[src/rtl/fifo_ptr_ctrl.sv]
// Pointer and flag controller for a single-clock show-ahead FIFO.
// Drives the external dual-port memory's write enable and both addresses.
module fifo_ptr_ctrl #(
  parameter int unsigned AW       = 4,
  parameter int unsigned AF_LEVEL = 12,
  parameter int unsigned AE_LEVEL = 4
) (
  input  logic          I_CLK,
  input  logic          I_RST,
  input  logic          I_WR_REQ,
  input  logic          I_RD_REQ,
  output logic          O_MEM_WR_EN,
  output logic [AW-1:0] O_MEM_WR_ADDR,
  output logic [AW-1:0] O_MEM_RD_ADDR,
  output logic          O_FULL,
  output logic          O_EMPTY,
  output logic          O_ALMOST_FULL,
  output logic          O_ALMOST_EMPTY,
  output logic [AW:0]   O_COUNT,
  output logic          O_OVERFLOW,
  output logic          O_UNDERFLOW
);

  localparam int unsigned PW = AW + 1;

  logic [PW-1:0] wr_ptr;
  logic [PW-1:0] rd_ptr;
  logic [PW-1:0] count;
  logic          wr_acc;
  logic          rd_acc;
  logic          overflow_q;
  logic          underflow_q;

  // Occupancy and flags come straight from the registered pointers; the MSB is the wrap bit.
  assign count   = wr_ptr - rd_ptr;
  assign O_EMPTY = (wr_ptr == rd_ptr);
  assign O_FULL  = (wr_ptr[AW-1:0] == rd_ptr[AW-1:0]) && (wr_ptr[AW] != rd_ptr[AW]);

  assign O_COUNT        = count;
  assign O_ALMOST_FULL  = (count >= PW'(AF_LEVEL));
  assign O_ALMOST_EMPTY = (count <= PW'(AE_LEVEL));

  // Write enable is held low during reset so no stale push reaches the memory.
  assign wr_acc = I_WR_REQ & ~O_FULL & ~I_RST;
  assign rd_acc = I_RD_REQ & ~O_EMPTY;

  assign O_MEM_WR_EN   = wr_acc;
  assign O_MEM_WR_ADDR = wr_ptr[AW-1:0];
  assign O_MEM_RD_ADDR = rd_ptr[AW-1:0];
  assign O_OVERFLOW    = overflow_q;
  assign O_UNDERFLOW   = underflow_q;

  always_ff @(posedge I_CLK) begin
    if (I_RST) begin
      wr_ptr      <= '0;
      rd_ptr      <= '0;
      overflow_q  <= 1'b0;
      underflow_q <= 1'b0;
    end else begin
      if (wr_acc) wr_ptr <= wr_ptr + PW'(1);
      if (rd_acc) rd_ptr <= rd_ptr + PW'(1);
      overflow_q  <= I_WR_REQ & O_FULL;
      underflow_q <= I_RD_REQ & O_EMPTY;
    end
  end

endmodule

[config.mk]
export PLATFORM = asap7
export DESIGN_NAME = fifo_ptr_ctrl
export DESIGN_NICKNAME = d
export VERILOG_FILES = /design/src/rtl/fifo_ptr_ctrl.sv
export SDC_FILE = /design/constraint.sdc
export NUM_CORES = 1
export LEC_CHECK = 0
export BUFFER_PORTS_ARGS = -buffer_cell BUFx2_ASAP7_75t_R
export CORE_MARGIN = 2
export CORE_UTILIZATION = 35
export CORNER = BC
export CTS_CLUSTER_DIAMETER = 40
export DETAILED_ROUTE_END_ITERATION = 8
export PLACE_DENSITY = 0.6
export SLEW_MARGIN = 25
export SYNTH_ARGS = -nofsm -noshare
export SYNTH_HDL_FRONTEND = slang
export SYNTH_SLANG_ARGS = --single-unit
[constraint.sdc]
# times in ps, capacitances in fF
create_clock -name I_CLK -period 200 [get_ports I_CLK]
set_input_delay 20 -clock I_CLK [delete_from_list [all_inputs] [get_ports I_CLK]]
set_output_delay 20 -clock I_CLK [all_outputs]
set_load 5 [all_outputs]
---- After elaboration in Yosys (flattened, before gate mapping) ----
Index checks and enable logic that the tools add are counted.
storage, ports and cells
  bits in registers ....................... 12
  input port bits ......................... 4
  output and inout bits ................... 20
  word-level logic and storage cells ...... 21
operators by class
  $add $sub $neg .......................... 3
  magnitude comparators ................... 2
  equality and inequality tests ........... 3
  bitwise logic cells ..................... 8
  reduce and logical (&&, ||, !) cells .... 1
operators by type and width
  operator               number
  $add A5 B1 Y5 const B  2
  $and A1 B1 Y1          5
  $eq A5 B5 Y1           1
  $ge A5 B4 Y1 const B   1
  $le A5 B3 Y1 const B   1
  $sub A5 B5 Y5          1
  $eq A4 B4 Y1           1
  $not A1 Y1             3
  $logic_and A1 B1 Y1    1
  $ne A1 B1 Y1           1

---- Longest topological paths before layout ----
  depth in word-level cells ............... 5
  depth in mapped cells ................... 8
  gate-level depth less buffers ........... 7

---- Least setup slack after synthesis ----
Ideal clock, no wire load.
  path type ............................... register -> output
  from .................................... reg rd_ptr[0]
  to ...................................... out O_ALMOST_FULL
  arrival ................................. 203.9 ps
  required time ........................... 180.0 ps
  setup slack ............................. -23.9 ps
  cell stages (with the launch flop) ...... 9
  path buffers ............................ 1
  cell sequence ........................... DFFHQNx1 > BUFx6f > INVx1 > AND2x2 > FAx1 > NOR2x1 > AO221x1 > AO21x1 > AO32x1
between the ends
  word-level cells in the longest chain between the ends .. 2
ends and longest elaborated chain
  element                 line  text
  start, declared         27    logic [PW-1:0] rd_ptr;
  start signal, assigned  61    if (rd_acc) rd_ptr <= rd_ptr + PW'(1);
  $sub A5 B5 Y5           35    assign count = wr_ptr - rd_ptr;
  $ge A5 B4 Y1            40    assign O_ALMOST_FULL = (count >= PW'(AF_LEVEL));
  end, declared           17    output logic O_ALMOST_FULL,
Every way passes these cells.

---- Worst setup path in the final report ----
Ends and elaborated chain as after synthesis.

==> impl_metrics.tcl <==
set metrics [dict create \
    status "complete, but fails checks" \
    failed_checks "setup timing" \
    power_switching_w 0.000118 \
    drive_gt1_frac 0.532 \
    row_count 23 \
    p_int_w 0.000200 \
    synthXorXnorAreaFrac 0.0905 \
    port-buffer-count 23 \
    synth_cell_types 31 \
    hold-worst-slack_ps 4.78 \
    peakVddDrop_v 0.00436 \
    cts_hold_buf 0 \
    syn_nets 123 \
    regToRegSetupSlack_ps 0.4 \
    setup_tns_ps -170 \
    rsz0062_at_grt "true" \
    yosysTopAreaCellShare 0.244 \
    pin_count 24 \
    critPathKind "flip-flop to primary output" \
    worstPathBufferInverterCount 2 \
    power_w 0.000318 \
    setup_viol 8 \
    grt_pass1_vias 1061 \
    worst_pin_slew_ps 56.7 \
    gr-usage-all-layers 0.0352 \
    die_area_um2 108 \
    required_ps 180 \
    power_frac_clock 0.156 \
    async_reset_ff_frac 0 \
    cts_tree "built" \
    rr_startpoint "rd_ptr[0]" \
    crit_arrival_ps 228 \
    vias_per_cell 5.51 \
    crit_start "rd_ptr[0]" \
    yosys_most_used_dff "DFFHQNx1" \
    max_freq_mhz 4030 \
    post-dp-hpwl_um 257 \
    wl_m2_um 120 \
    synth.largest_area_cell "DFFHQNx1" \
    slowest_stage "DFFHQNx1" \
    crit_path_start_kind "flip-flop" \
    synth_simple_gate_area_share 0.249 \
    synth_seq_cells 12 \
    yosysSeqAreaShare 0.244 \
    via_count 1102 \
    timing.final.crit_share 1.24 \
    crit_end "O_ALMOST_FULL" \
    synth_fa_ha_area_frac 0.0142 \
    synth_compound_area_frac 0.229 \
    grt_pass1_wl_um 498 \
    crit_family "compound AO/OA/AOI/OAI gates" \
    clk_pin_slew_ps 17 \
    sequentialPowerShare 0.313 \
    antenna_cells 0 \
    setup_slack_ps -48.0 \
    drv_slew 0 \
    m4_length_um 17 \
    r2r_cells 9 \
    htree_num_levels 1 \
    syn_inst 118 \
    drc 0 \
    cts.sinks 12 \
    r2r-end "wr_ptr[4]" \
    drt_wl_total_um 302 \
    post-place-ws_ps -18.0 \
    dieWidth_um 10.4 \
    grt_max_degree 12 \
    drt_iter0_drc 19 \
    initial_utilization 0.365 \
    synth.area.top_cells "DFFHQNx1 24%, AO31x2 8.1%, AO21x1 6.7%" \
    numCtsBuffers 3 \
    synth_comb_area_leader "simple AND/OR/NAND/NOR gates" \
    relSlewSlack 0.823 \
    wl_per_cell_um 1.51 \
    crit_cells 8 \
    finalHoldViolations 0 \
    switching_share 0.370 \
    m3WireLength_um 151 \
    synthTopCellsByCount "15 x INVx1, 12 x DFFHQNx1, 11 x AO21x1" \
    maxCapViolCount 0 \
    cpPeakStageDelay_ps 47 \
    path_cells "INVx4, AND2x4, FAx1, NOR2x1, AO221x1, AO21x1, AO32x2, BUFx6f" \
    power_leakage_nw 14.2 \
    min_path_type "input port to flip-flop" \
    clock_path_buffers 2 \
    fin_worst_skew_ps 1.98 \
    core_um2 39.2 \
    syn_avg_cell_area_um2 0.121 \
    combinationalPowerShare 0.531 \
    fin_area_um2 19.2 \
    crit_path_end_kind "primary output" \
    syn_to_final_growth_pct 34.1 \
    yosysMostFrequentCell "INVx1" \
    root_buffer "BUFx2" \
    critPathMaxFanout 3 \
    power.density_nw_per_um2 16600 \
    post_dp_cell_area_um2 17.7 \
    postRouteAntennaNets 0 \
    yosysWarnings 1 \
    fin_nets 161 \
    dr.pass1.iters 4 \
    grt_overflow 0 \
    synth_area_um2 14.3 \
    fp.dieH_um 10.4 \
    clk_latency_ps 30 \
    fin_crit_ps 248 \
    place_congestion 0.484 \
]
-- what timing repair did --
action                                  in CTS  in global routing
setup buffers                                6                  2
endpoints found under the setup margin       8                 13
gates resized for setup                     25                  1
pin swaps                                   10                  9
-- cell type report --
class,count,area [µm²]
Inverter,18,1.01
Tap cell,46,1.34
Clock buffer,3,0.219
Sequential cell,12,3.51
Fill cell,224,20.0
Timing Repair Buffer,49,4.71
Multi-Input combinational cell,72,8.43
-- sequential cells by signal, summed over array words and instances (netlist names) --
name / count
wr_ptr: 5
O_UNDERFLOW: 1
O_OVERFLOW: 1
rd_ptr: 5
-- stage by stage --
| stage | utilization | cells |
|---|---|---|
| 6_report | 0.490 | 200 |
| 5_1_grt | 0.490 | 200 |
| 4_1_cts | 0.489 | 199 |
| 3_5_place_dp | 0.452 | 190 |
| 3_3_place_gp | 0.452 | 190 |
| 2_1_floorplan | - | 118 |
-- cells in the final DEF (no fill, tap or decap), types with 5 or more instances in the layout --
cell      count
OR3x1         5
NAND2x1       6
BUFx6f        8
AO21x1       11
BUFx2        18
AND3x1        9
BUFx3        25
INVx1        13
AO31x2        5
DFFHQNx1     11
-- worst reg2reg max path: stages, from the launching register on --
cell and delay, ps:
DFFHQNx1 47, BUFx3 20, XNOR2x1 19, INVx3 7, OR5x1 30, BUFx6f 18, INVx8 7, BUFx6f 13
OR5x1 14, AND3x2 20
-- power by group through the flow --
| stage | Combinational (W) | Sequential (W) | Clock [W] |
|---|---|---|---|
| after global placement | 0.000149 | 0.000103 | 0 |
| after CTS | 0.000174 | 0.0000995 | 0.0000508 |
| final | 0.000169 | 0.0000995 | 0.0000496 |
| after global routing | 0.000176 | 0.0000996 | 0.0000545 |
| after floorplan | 0.000113 | 0.000103 | 0 |
| after detailed placement | 0.000149 | 0.000103 | 0 |
-- logic make-up (layout without fill, tap and decap cells) --
family,after synthesis,in the layout
simple gates,38,38
compound gates,25,25
flops,12,12
fa+ha+maj,1,1
buf+inv,34,70
xor+xnor,8,8
-- worst min-delay path by stage --
stage / end / cells past startpoint / startpoint
5_1_grt: O_OVERFLOW / 2 / I_WR_REQ
3_3_place_gp: O_OVERFLOW / 2 / I_WR_REQ
4_1_cts: O_OVERFLOW / 2 / I_WR_REQ
3_5_place_dp: O_OVERFLOW / 2 / I_WR_REQ
2_1_floorplan: O_OVERFLOW / 1 / I_WR_REQ
6_report: O_OVERFLOW / 2 / I_WR_REQ
-- layer usage --
metal / vias to the layer above / part of all wire / track usage
M1: 461 / - / -
M2: 588 / 0.40 / 0.0724
M3: 39 / 0.50 / 0.0703
M4: 14 / 0.056 / 0.00917
M5: 0 / 0.043 / 0.0185
M6: 0 / 0 / 0
M7: - / 0 / 0
Note: power is estimated with default switching activity, not from simulation.
